===== src/rtl/eth_tx_arbiter.sv =====
// Frame-level arbiter that shares the MAC TX byte stream between the ARP reply
// generator and the UDP transmit path, with stall abort/flush and inter-frame gap.
module eth_tx_arbiter #(
  parameter int ARP_PRIORITY = 1,
  parameter int IFG_CYCLES   = 12,
  parameter int STALL_LIMIT  = 64
) (
  input  logic       clk_in,
  input  logic       rstn_in,
  input  logic [7:0] arp_tdata_in,
  input  logic       arp_tvalid_in,
  input  logic       arp_tlast_in,
  output logic       arp_tready_out,
  input  logic [7:0] udp_tdata_in,
  input  logic       udp_tvalid_in,
  input  logic       udp_tlast_in,
  output logic       udp_tready_out,
  output logic [7:0] mac_tdata_out,
  output logic       mac_tvalid_out,
  output logic       mac_tlast_out,
  output logic       mac_tuser_out,
  input  logic       mac_tready_in,
  output logic [1:0] grant_out,
  output logic [7:0] abort_cnt_out
);

  localparam logic [7:0]  IFG_LEN   = 8'(IFG_CYCLES);
  localparam logic [15:0] STALL_MAX = 16'(STALL_LIMIT);

  typedef enum logic [2:0] {
    S_IDLE  = 3'd0,
    S_ARP   = 3'd1,
    S_UDP   = 3'd2,
    S_ABORT = 3'd3,
    S_FLUSH = 3'd4,
    S_GAP   = 3'd5
  } state_t;

  state_t      state_reg, state_next;
  logic        owner_udp_reg, owner_udp_next;   // 1 = UDP owns the frame
  logic        rr_udp_reg, rr_udp_next;         // 1 = UDP was served last
  logic [15:0] stall_cnt_reg, stall_cnt_next;
  logic [7:0]  gap_cnt_reg, gap_cnt_next;
  logic [7:0]  abort_cnt_reg, abort_cnt_next;

  logic [7:0]  src_tdata;
  logic        src_tvalid;
  logic        src_tlast;
  logic        grant_udp;
  state_t      frame_end_state;

  assign src_tdata       = owner_udp_reg ? udp_tdata_in  : arp_tdata_in;
  assign src_tvalid      = owner_udp_reg ? udp_tvalid_in : arp_tvalid_in;
  assign src_tlast       = owner_udp_reg ? udp_tlast_in  : arp_tlast_in;
  assign frame_end_state = (IFG_LEN == 8'd0) ? S_IDLE : S_GAP;

  // Contention goes to ARP under fixed priority, otherwise to whoever was not served last.
  always_comb begin
    grant_udp = udp_tvalid_in;
    if (arp_tvalid_in && udp_tvalid_in)
      grant_udp = (ARP_PRIORITY == 0) ? !rr_udp_reg : 1'b0;
  end

  always_ff @(posedge clk_in or negedge rstn_in) begin
    if (!rstn_in) begin
      state_reg     <= S_IDLE;
      owner_udp_reg <= 1'b0;
      rr_udp_reg    <= 1'b0;
      stall_cnt_reg <= '0;
      gap_cnt_reg   <= '0;
      abort_cnt_reg <= '0;
    end else begin
      state_reg     <= state_next;
      owner_udp_reg <= owner_udp_next;
      rr_udp_reg    <= rr_udp_next;
      stall_cnt_reg <= stall_cnt_next;
      gap_cnt_reg   <= gap_cnt_next;
      abort_cnt_reg <= abort_cnt_next;
    end
  end

  always_comb begin
    state_next     = state_reg;
    owner_udp_next = owner_udp_reg;
    rr_udp_next    = rr_udp_reg;
    stall_cnt_next = stall_cnt_reg;
    gap_cnt_next   = gap_cnt_reg;
    abort_cnt_next = abort_cnt_reg;
    case (state_reg)
      S_IDLE: begin
        stall_cnt_next = '0;
        if (arp_tvalid_in || udp_tvalid_in) begin
          owner_udp_next = grant_udp;
          rr_udp_next    = grant_udp;
          state_next     = grant_udp ? S_UDP : S_ARP;
        end
      end
      S_ARP, S_UDP: begin
        // A completing tlast beat takes precedence over a stall abort.
        if (src_tvalid && mac_tready_in && src_tlast) begin
          state_next   = frame_end_state;
          gap_cnt_next = '0;
        end else if (stall_cnt_reg >= STALL_MAX) begin
          state_next = S_ABORT;
        end else begin
          stall_cnt_next = src_tvalid ? 16'd0 : stall_cnt_reg + 16'd1;
        end
      end
      S_ABORT: begin
        if (mac_tready_in) begin
          if (abort_cnt_reg != 8'hFF)
            abort_cnt_next = abort_cnt_reg + 8'd1;
          state_next = S_FLUSH;
        end
      end
      S_FLUSH: begin
        if (src_tvalid && src_tlast) begin
          state_next   = frame_end_state;
          gap_cnt_next = '0;
        end
      end
      S_GAP: begin
        gap_cnt_next = gap_cnt_reg + 8'd1;
        if (gap_cnt_reg == IFG_LEN - 8'd1)
          state_next = S_IDLE;
      end
      default: state_next = S_IDLE;
    endcase
  end

  always_comb begin
    mac_tdata_out  = 8'h00;
    mac_tvalid_out = 1'b0;
    mac_tlast_out  = 1'b0;
    mac_tuser_out  = 1'b0;
    arp_tready_out = 1'b0;
    udp_tready_out = 1'b0;
    grant_out      = 2'b00;
    case (state_reg)
      S_ARP, S_UDP: begin
        mac_tdata_out  = src_tdata;
        mac_tvalid_out = src_tvalid;
        mac_tlast_out  = src_tlast;
        arp_tready_out = !owner_udp_reg && mac_tready_in;
        udp_tready_out = owner_udp_reg && mac_tready_in;
        grant_out      = owner_udp_reg ? 2'b10 : 2'b01;
      end
      S_ABORT: begin
        mac_tvalid_out = 1'b1;
        mac_tlast_out  = 1'b1;
        mac_tuser_out  = 1'b1;
        grant_out      = owner_udp_reg ? 2'b10 : 2'b01;
      end
      S_FLUSH: begin
        arp_tready_out = !owner_udp_reg;
        udp_tready_out = owner_udp_reg;
        grant_out      = owner_udp_reg ? 2'b10 : 2'b01;
      end
      default: ;
    endcase
  end

  assign abort_cnt_out = abort_cnt_reg;

endmodule

===== config.mk =====
export PLATFORM = asap7
export DESIGN_NAME = eth_tx_arbiter
export DESIGN_NICKNAME = d
export VERILOG_FILES = /design/src/rtl/eth_tx_arbiter.sv
export SDC_FILE = /design/constraint.sdc
export NUM_CORES = 1
export LEC_CHECK = 0
export ABC_AREA = 1
export CORE_ASPECT_RATIO = 1.4
export CORE_MARGIN = 1
export CORE_UTILIZATION = 57
export CORNER = BC
export CTS_CLUSTER_DIAMETER = 30
export DETAILED_ROUTE_END_ITERATION = 8
export DONT_BUFFER_PORTS = 1
export GPL_TIMING_DRIVEN = 0
export PLACE_DENSITY_LB_ADDON = 0.12
export SKIP_CTS_REPAIR_TIMING = 1
export SYNTH_ARGS = -nofsm -noshare
export SYNTH_HDL_FRONTEND = slang
export SYNTH_SLANG_ARGS = --single-unit

===== constraint.sdc =====
# times in ps, capacitances in fF
create_clock -name clk_in -period 170 [get_ports clk_in]
set_input_delay 0 -clock clk_in [delete_from_list [all_inputs] [get_ports clk_in]]
set_output_delay 0 -clock clk_in [all_outputs]
set_load 1 [all_outputs]

* After elaboration in Yosys (flattened, before gate mapping) *
Cells that the tools add are included.
W data, S select, Z words.

operators by class
  $add $sub $neg = 3
  $lt $le $gt $ge = 1
  equality and inequality tests = 15
  multiplexer cells = 27
  reduce and logical (&&, ||, !) cells = 18

operator list
  cell                     count
  $mux W16                 3
  $mux W8                  4
  $pmux W16 S2             1
  $pmux W8 S3              1
  $mux W3                  6
  $add A16 B1 Y16 const B  1
  $add A8 B1 Y8 const B    2
  $ge A16 B7 Y1 const B    1
  $pmux W3 S5              1
  $ne A2 B2 Y1 const B     7
  $reduce_and A3 Y1        3
  $eq A8 B4 Y1 const B     1
  $ne A8 B8 Y1 const B     1
  $pmux W1 S2              4
  $eq A3 B2 Y1 const B     2
  $eq A3 B3 Y1 const B     2
  $logic_and A1 B1 Y1      6
  $mux W2                  3
  $reduce_and A5 Y1        1
  $mux W1                  4
  $reduce_or A4 Y1         1
  $eq A3 B1 Y1 const B     1
  $logic_not A3 Y1         1
  $ne A3 B3 Y1 const B     1
  other kinds (6)          6

word-level totals
  register bits after elaboration = 36
  input port bits = 23
  output and inout port bits = 23
  logic and storage cells = 69

* Logic depth before layout (Yosys ltp) *
Gate-level depths: netlist of run 1.

  depth in word-level cells = 5
  gate-level depth with buffers = 10
  mapped depth without buffers = 8

* Worst setup path before layout of run 1 *
OpenSTA, ideal clock, no wires.

  path type = flip-flop to flip-flop
  start point = register state_reg[2]
  end point = register stall_cnt_reg[6]
  setup time = 15.4 ps
  data arrival time = 176.9 ps
  required time = 154.6 ps
  slack = -22.4 ps
  stages on the path, launching flop included = 7
  path buffers = 1
  clock period less this slack = 192.4 ps
  cells stage by stage = DFFASRHQNx1 -> INVx2 -> NOR2x1 -> INVx1 -> OAI21x1 -> BUFx3 -> OAI21x1

on the way
  longest elaborated chain between the ends = 4
  elaborated cells between the ends (all ways) = 9
  classes of those cells = 4 x eq/ne; 1 x mux; 4 x reduce/logical

RTL lines
  item                                                                 line  source
  start, declared                                                      39    state_t state_reg, state_next;
  start signal, assigned                                               73    state_reg <= state_next;
  $eq A3 B1 Y1 or $eq A3 B2 Y1 (tied branches)                         89    case (state_reg)
  $reduce_or A2 Y1                                                     89
  $ne A2 B2 Y1 (no source line) or $reduce_bool A2 Y1 (tied branches)  --
  $reduce_and A3 Y1 (no source line)                                   --
  end signal, assigned                                                 76    stall_cnt_reg <= stall_cnt_next;
  end, declared                                                        42    logic [15:0] stall_cnt_reg, stall_cnt_next;

Parallel ways exist; a longest one is shown, timed or not.
A chain may end at the register's enable or synchronous reset.

* Worst setup path in the final report of run 1 *
  start point = register state_reg[0]
  end point = register stall_cnt_reg[0]

The elaborated chain is that of the path after synthesis.

==> results.yml, run 1 <==
yosys:
  synth_fa_ha_area_share_pct: 0
  synthSimpleGateAreaFrac_pct: 36.4
  synth_compound_area_share_pct: 16.6
  synthTopCellsByCount: "47 x NAND2x1, 41 x NOR2x1, 36 x DFFASRHQNx1"
  synth_most_common_cell: "NAND2x1"
  synth_top_cell_by_area: "DFFASRHQNx1"
  avgSynthCellArea_um2: 0.132
  synth_cell_type_count: 26
  yosysWarningCount: 1
  ys_seq_area_share_pct: 35.5
  synthArstFlopShare_pct: 100
  ys.flop_type: "DFFASRHQNx1"
  netlist_instances: 292
  synth_xor_xnor_area_share_pct: 5.00
  synth_comb_area_leader: "simple AND/OR/NAND/NOR gates"
  yosys-top-cells-area: "DFFASRHQNx1 35%, NAND2x1 11%, NOR2x1 9.3%"
  ys_ff_latch: 36
  yosys.area.top_type_share_pct: 35.5
  synth_area_um2: 38.5
route:
  vias: 2583
  drt-pass1-iter-count: 6
  drc: 0
  wl_um: 669
  viasPerCell: 5.79
  drt_iter0_markers: 36
  drt-wirelength-per-cell_um: 1.50
  drt.antenna.violating_nets: 0
timing:
  worst_pin_slew_ps: 112
  min_period_over_period_pct: 113
  finalSetupViolCount: 46
  maxSlewHeadroom_pct: 65.0
  skew_ps: 3.94
  max_freq_mhz: 5210
  grt_setup_unrepaired: "yes"
  slew_violations: 0
  finalHoldViolCount: 0
  finalCriticalPeriod_ps: 192
  worst_slack_ps: -21.8
  holdWs_ps: 0.317
layout:
  drive_above_1_share_pct: 34.0
  largest_register_ffs: 16
  final_area_um2: 48.0
  diodes: 0
  area_growth_syn_to_layout_pct: 24.6
  nNetsFinal: 398
setup_path:
  worstPathCellList: "BUFx6f, NAND2x2, NAND2x2, NOR2x2, OAI21x1, OAI21x1, BUFx6f, NAND2x2, OAI21x1"
  cpMaxStageDelayCell: "DFFASRHQNx1"
  path_delay_family: "flip-flops"
  cp_max_fo: 5
  cp.required_ps: 196
  cpPeakStageDelay_ps: 46
  path_class: "flop to flop"
  crit_path_start_kind: "flop"
  cp.arrival_ps: 218
  cp_num_buf_inv: 2
  endpoint_kind: "flop"
floorplanning:
  rows: 35
  initial_core_util_pct: 58.9
  fp.coreArea_um2: 65.3
  pin_count: 46
  die-area_um2: 105
  die_w_um: 8.94
  fp.dieH_um: 11.7
placement:
  placedInstanceArea_um2: 42.1
  gp_congestion: 0.511
  numPortBuffers: 0
  place_hpwl_um: 497
  pre_cts_slack_ps: -28.1
clocking:
  cts.htree.levels: 2
  clock_latency_ps: 40
  cts_buffers: 5
  cts_tree: "done"
  ctsLongestPathBuffers: 2
  root_buffer: "BUFx2"
  clkTransAtPathRegs_ps: 28
  numClockSinks: 36
global_routing:
  grt.total_usage_pct: 7.85
  grt_start_max_net_pins: 37
  overflow: 0
  grt_pass1_vias: 2447
  grt_pass1_wl_um: 1060
power_and_ir_drop:
  ir_drop_v: 0.00969
  powerDensity_mw_per_mm2: 41400
  total_leakage_power_nw: 26.8
hold_path:
  hold_path.class: "primary input to asynchronous set/reset pin"
job:
  max_cap_viol_count: 0
run_status:
  violations: "setup timing"
  status: "finished, violations left"
## kinds of logic after synthesis
kind of cell | after synthesis
simple gates | 142
compound gates | 58
buf+inv | 43
flops | 36
xor+xnor | 12
other cells | 1
## path summary, 6_finish.rpt
kind,from,end,slack (ps),cells after the start
hold / removal,rstn_in,stall_cnt_reg[2]$_DFFE_PN0P_,0.3,3
min in group clk_in,udp_tlast_in,state_reg[2]$_DFFE_PN0P_,0.9,7
max in group asynchronous,rstn_in,state_reg[0]$_DFFE_PN0P_,146,3
setup / recovery,state_reg[0]$_DFFE_PN0P_,stall_cnt_reg[0]$_DFFE_PN0P_,-22,9
setup reg to reg,state_reg[0]$_DFFE_PN0P_,stall_cnt_reg[0]$_DFFE_PN0P_,-22,9
hold reg to reg,stall_cnt_reg[3]$_DFFE_PN0P_,stall_cnt_reg[3]$_DFFE_PN0P_,40,1
## layout by cell type (no fill, tap or decap)
cell          n
AND2x2       18
AND2x4        5
AND3x1        2
AND4x1        3
AO21x1       17
AOI21x1       7
BUFx12        2
BUFx2        18
BUFx3        29
BUFx6f        8
DFFASRHQNx1  36
INVx1        29
INVx2         4
INVx4         1
INVx5         1
NAND2x1      39
NAND2x2      16
NAND3x1       9
NAND3x2       1
NOR2x1       36
NOR2x2        8
NOR3x1        2
OA21x2        3
OAI21x1      25
OAI22x1       6
OR2x2         2
OR5x1         1
TIEHIx1      36
XNOR2x2       6
XOR2x2        6
## routing by layer
layer  routed length [um]  share of wire, %  global-route usage [%]
M2                    206                31                    14.9
M3                    377                56                    18.1
M4                     56               8.4                    2.09
M5                     30               4.5                    2.84
M6                      0                 0                       0
M7                      0                 0                       0
## where the power goes
group	switching (mW)	internal, mW	leakage, nW
sequential	0.0423	0.283	3.71
clock	0.117	0.124	0.756
combinational	0.804	0.616	22.3
total	0.964	1.02	26.8
## area by class of cell
class / instances / area [um^2]
Multi-Input combinational cell: 212 / 23.5
Fill cell: 344 / 17.4
Sequential cell: 36 / 13.6
Timing Repair Buffer: 41 / 3.60
Tap cell: 70 / 2.04
Inverter: 34 / 1.59
Tie cell: 36 / 1.57
Buffer: 9 / 1.05
Clock buffer: 7 / 0.831
Clock inverter: 1 / 0.102
## tightest hold or removal path, delay by kind of cell
| kind | cells | cell delay (ps) |
|---|---|---|
| buf+inv | 3 | 72 |
## metrics by stage
stage	instances	utilization [%]	TNS, ps	power, mW
floorplan	327	-	-336	1.33
global placement	397	64.4	-722	1.42
detailed placement	397	64.4	-755	1.43
CTS	405	65.8	-1250	1.67
global route	446	73.4	-986	2.06
finish	446	73.4	-640	1.99
Note: power is estimated with default switching activity, not from simulation.
==> run 2, diff against run 1 <==
==> constraint.sdc (replaced) <==
# times in ps, capacitances in fF
create_clock -name clk_in -period 170 [get_ports clk_in]
set_input_delay 34 -clock clk_in [delete_from_list [all_inputs] [get_ports clk_in]]
set_output_delay 34 -clock clk_in [all_outputs]
set_load 1 [all_outputs]
==> results.yml, run 2 (synthesis gave the netlist of run 1 again) <==
run_status:
  status: "finished, violations left"
  violations: "setup timing"
floorplanning:
  die_w_um: 8.94
  pin_count: 46
  die-area_um2: 105
  fp.dieH_um: 11.7
  fp.coreArea_um2: 65.3
  rows: 35
  initial_core_util_pct: 58.9
layout:
  utilization_pct: 71.3
  fillCellCount: 363
  diodes: 0
  register_area_um2: 13.6
  drive_above_1_share_pct: 31.6
  area_growth_syn_to_layout_pct: 21.1
  multiInputGateArea_um2: 23.1
  nNetsFinal: 386
  layout_common_cells: "38 x NAND2x1, 38 x NOR2x1, 36 x DFFASRHQNx1, 36 x TIEHIx1, 28 x INVx1"
  fin_cells: 434
  largest_register_ffs: 16
  final_area_um2: 46.6
setup_path:
  cp.required_ps: 136
  worstPathCellList: "BUFx6f, NAND2x2, NAND2x2, NOR2x2, BUFx3, INVx3, AND2x4, NOR2x2"
  cpMaxStageDelayCell: "DFFASRHQNx1"
  cp.arrival_ps: 190
  crit_path_start_kind: "flop"
  cp_max_fo: 5
  cpPeakStageDelay_ps: 46
  path_class: "flop to output port"
  endpoint_kind: "output port"
timing:
  finalSetupViolCount: 49
  worst_slack_ps: -53.5
  min_period_over_period_pct: 131
  max_freq_mhz: 4470
  skew_ps: 3.90
  holdWs_ps: 8.95
  worst_pin_slew_ps: 125
  grt_setup_unrepaired: "yes"
  maxSlewHeadroom_pct: 61.1
  finalHoldViolCount: 0
  finalCriticalPeriod_ps: 224
  slew_violations: 0
clocking:
  numClockSinks: 36
  clkTransAtPathRegs_ps: 26
  cts_tree: "done"
  clock_latency_ps: 39
  ctsLongestPathBuffers: 2
  cts.htree.levels: 2
  root_buffer: "BUFx2"
  cts_buffers: 5
power_and_ir_drop:
  ir_drop_v: 0.0102
  powerDensity_mw_per_mm2: 41600
  total_leakage_power_nw: 25.7
  design_power_total_mw: 1.94
global_routing:
  grt_pass1_wl_um: 1040
  overflow: 0
  grt.total_usage_pct: 7.62
  grt_pass1_vias: 2398
  grt_start_max_net_pins: 37
route:
  drt-wirelength-per-cell_um: 1.52
  viasPerCell: 6.06
  wl_um: 658
  drt.antenna.violating_nets: 0
  drt_iter0_markers: 29
  drt-pass1-iter-count: 2
  vias: 2632
  drc: 0
placement:
  placed_cells: 397
  gp_congestion: 0.502
  numPortBuffers: 0
  place_hpwl_um: 499
  placedInstanceArea_um2: 42.3
hold_path:
  hold_path.class: "primary input to asynchronous set/reset pin"
job:
  max_cap_viol_count: 0
run 2: cell types whose count changed in the layout (fill, tap and decap cells not counted), moves of 2 or more:
cell    before  now
BUFx2       18   10
BUFx3       29   22
AND2x2      18   22
AND2x4       5    1
BUFx6f       8   11
BUFx12       2    0
INVx3        0    2
NOR2x1      36   38
NOR2x2       8    6
run 2: per-layer routing:
metal	up-vias	global-route usage, %	wire length [um]
M1	1024	-	-
M2	1472	14.8	217
M3	102	17.3	359
M4	34	1.89	45
M5	0	2.88	35
M6	0	0	0
M7	-	0	0
run 2: cell type report:
cell class / count / share of cell area (%)
Inverter: 34 / 3.44
Clock buffer: 7 / 1.31
Multi-Input combinational cell: 212 / 49.6
Timing Repair Buffer: 29 / 6.01
Tap cell: 70 / 4.38
Sequential cell: 36 / 29.3
Buffer: 9 / 2.44
Clock inverter: 1 / 0.188
Tie cell: 36 / 3.38
run 2: critical path, delay by kind of cell (launching register included):
kind / cells / cell delay [ps]
flip-flops: 1 / 46
buffers and inverters: 3 / 42
AND/OR/NAND/NOR: 5 / 60
run 2: final timing paths:
| kind | start | end | slack (ps) | cells after the start |
|---|---|---|---|---|
| worst max register to register | state_reg[1]$_DFFE_PN0P_ | gap_cnt_reg[7]$_DFFE_PN0P_ | -37 | 11 |
| max in group asynchronous | rstn_in | state_reg[2]$_DFFE_PN0P_ | 130 | 1 |
| worst max-delay path | state_reg[0]$_DFFE_PN0P_ | grant_out[0] | -54 | 8 |
| worst min register to register | stall_cnt_reg[3]$_DFFE_PN0P_ | stall_cnt_reg[3]$_DFFE_PN0P_ | 40 | 1 |
| worst min-delay path | rstn_in | stall_cnt_reg[2]$_DFFE_PN0P_ | 9 | 1 |
| min in group clk_in | arp_tvalid_in | owner_udp_reg$_DFFE_PN0P_ | 9 | 3 |
run 2: power by group:
group | total, mW | internal [mW] | switching [mW]
sequential | 0.333 | 0.283 | 0.0498
combinational | 1.42 | 0.626 | 0.792
clock | 0.187 | 0.0774 | 0.110
total | 1.94 | 0.986 | 0.952
run 2: metrics by stage:
step	setup WS, ps	TNS (ps)
final	-53.5	-1515
after global routing	-63.1	-1869
after CTS	-69.0	-1587
after detailed placement	-28.6	-831
after global placement	-26.7	-775
after floorplan	-14.4	-341
==> run 3, diff against run 2 <==
--- a/config.mk
+++ b/config.mk
@@ -8,7 +8,7 @@
 export ABC_AREA = 1
 export CORE_ASPECT_RATIO = 1.4
 export CORE_MARGIN = 1
-export CORE_UTILIZATION = 57
+export CORE_UTILIZATION = 45
 export CORNER = BC
 export CTS_CLUSTER_DIAMETER = 30
 export DETAILED_ROUTE_END_ITERATION = 8
==> results.yml, run 3 (synthesis gave the netlist of run 1 again) <==
timing:
  min_period_over_period_pct: 130
  skew_ps: 2.36
  max_freq_mhz: 4540
  finalSetupViolCount: 47
  holdWs_ps: 7.49
  maxSlewHeadroom_pct: 63.9
  finalCriticalPeriod_ps: 220
  worst_pin_slew_ps: 115
  slew_violations: 0
  finalHoldViolCount: 0
  worst_slack_ps: -50.5
  grt_setup_unrepaired: "yes"
placement:
  pre_cts_slack_ps: -28.0
  numPortBuffers: 0
  placed_cells: 407
  placedInstanceArea_um2: 42.6
  place_hpwl_um: 518
  gp_congestion: 0.520
clocking:
  numClockSinks: 36
  clkTransAtPathRegs_ps: 17
  root_buffer: "BUFx4"
  clock_latency_ps: 42
  cts_tree: "done"
  ctsLongestPathBuffers: 2
  cts_buffers: 5
  cts.htree.levels: 2
power_and_ir_drop:
  combPwrFrac_pct: 72.8
  p_switching_mw: 0.986
  ir_drop_v: 0.0140
  p_int_mw: 1.08
  total_leakage_power_nw: 26.4
  clkPwrFrac_pct: 11.2
  design_power_total_mw: 2.06
  power_frac_seq_pct: 15.9
  powerDensity_mw_per_mm2: 43200
  sw_frac_of_total_pct: 47.8
global_routing:
  grt.total_usage_pct: 6.67
  overflow: 0
  grt_pass1_wl_um: 1100
  grt_start_max_net_pins: 37
  grt_pass1_vias: 2469
layout:
  diodes: 0
  drive_above_1_share_pct: 31.9
  nNetsFinal: 389
  largest_register_ffs: 16
  final_common_cell: "NAND2x1"
  area_growth_syn_to_layout_pct: 24.3
  layout_common_cells: "44 x NAND2x1, 36 x DFFASRHQNx1, 36 x TIEHIx1"
  fillCellCount: 486
  fin_cells: 447
  final_area_um2: 47.8
hold_path:
  hold_path.class: "primary input to flop"
  min_to: "state_reg[2]$_DFFE_PN0P_"
  min_delay_path_depth: 3
  hp-start: "mac_tready_in"
setup_path:
  endpoint_kind: "output port"
  path_delay_family: "simple AND/OR/NAND/NOR gates"
  cp_max_fo: 6
  r2r_cells: 10
  r2r_slack_ps: -35
  worst_r2r_startpoint: "state_reg[1]$_DFFE_PN0P_"
  worstPathCellList: "BUFx6f, NAND2x2, NAND2x2, NOR2x2, BUFx6f, AO21x1, AND2x2"
  cp_num_buf_inv: 2
  crit_path_start_kind: "flop"
  regToRegEndpoint: "gap_cnt_reg[7]$_DFFE_PN0P_"
  cpMaxStageDelayCell: "DFFASRHQNx1"
  cp.arrival_ps: 186
  cp.required_ps: 136
  cpPeakStageDelay_ps: 43
  path_class: "flop to output port"
route:
  vias: 2634
  wl_um: 701
  drt-pass1-iter-count: 2
  drt-wirelength-per-cell_um: 1.57
  viasPerCell: 5.89
  drc: 0
  drt_iter0_markers: 18
  drt.antenna.violating_nets: 0
floorplanning:
  fp.dieH_um: 12.9
  die_w_um: 9.81
  initial_core_util_pct: 45.8
  pin_count: 46
  die-area_um2: 127
  rows: 40
  fp.coreArea_um2: 84.0
job:
  max_cap_viol_count: 0
run_status:
  violations: "setup timing"
  status: "finished, violations left"
## run 3: final cells by class
cell class / count / area (um^2) / share of cell area [%]
clock buffer: 7 / 0.816 / 1.71
sequential: 36 / 13.6 / 28.5
tap: 80 / 2.33 / 4.88
buffer: 9 / 1.12 / 2.35
tie: 36 / 1.57 / 3.29
inverter: 34 / 1.60 / 3.35
multi-input combinational: 212 / 23.6 / 49.3
clock inverter: 1 / 0.0729 / 0.152
timing repair buffer: 32 / 3.06 / 6.40
## run 3: worst max path at each step
stage,to,cells past startpoint,start,slack [ps]
after floorplan,state_reg[0]$_DFFE_PN0P_,8,state_reg[2]$_DFFE_PN0P_,-14
after global placement,stall_cnt_reg[0]$_DFFE_PN0P_,9,state_reg[1]$_DFFE_PN0P_,-27
after detailed placement,stall_cnt_reg[1]$_DFFE_PN0P_,9,state_reg[1]$_DFFE_PN0P_,-28
after CTS,arp_tready_out,7,state_reg[0]$_DFFE_PN0P_,-70
after global routing,arp_tready_out,7,state_reg[1]$_DFFE_PN0P_,-58
final,arp_tready_out,7,state_reg[1]$_DFFE_PN0P_,-50
## run 3: tightest hold or removal path: stages
cell and delay (ps):
NAND2x1 6, AO21x1 15, OAI21x1 8
## run 3: per-stage QoR
step | utilization (%) | TNS (ps)
floorplan | - | -341
global placement | 50.7 | -802
detailed placement | 50.7 | -840
CTS | 51.8 | -1584
global route | 56.9 | -1830
finish | 56.9 | -1466
## run 3: power groups by stage
stage,registers [mW],logic [mW],clock network [mW]
2_1_floorplan,0.336,1.02,0
3_3_place_gp,0.340,1.11,0
3_5_place_dp,0.340,1.12,0
4_1_cts,0.334,1.12,0.236
5_1_grt,0.332,1.57,0.244
6_report,0.329,1.50,0.232
## run 3: per-layer routing
metal	vias to the layer above	wire, um	global-route usage, %
M1	1028	-	-
M2	1446	240	13.2
M5	0	41	2.54
M7	-	0	0
M6	0	0	0
M4	52	30	1.42
M3	108	388	15.1
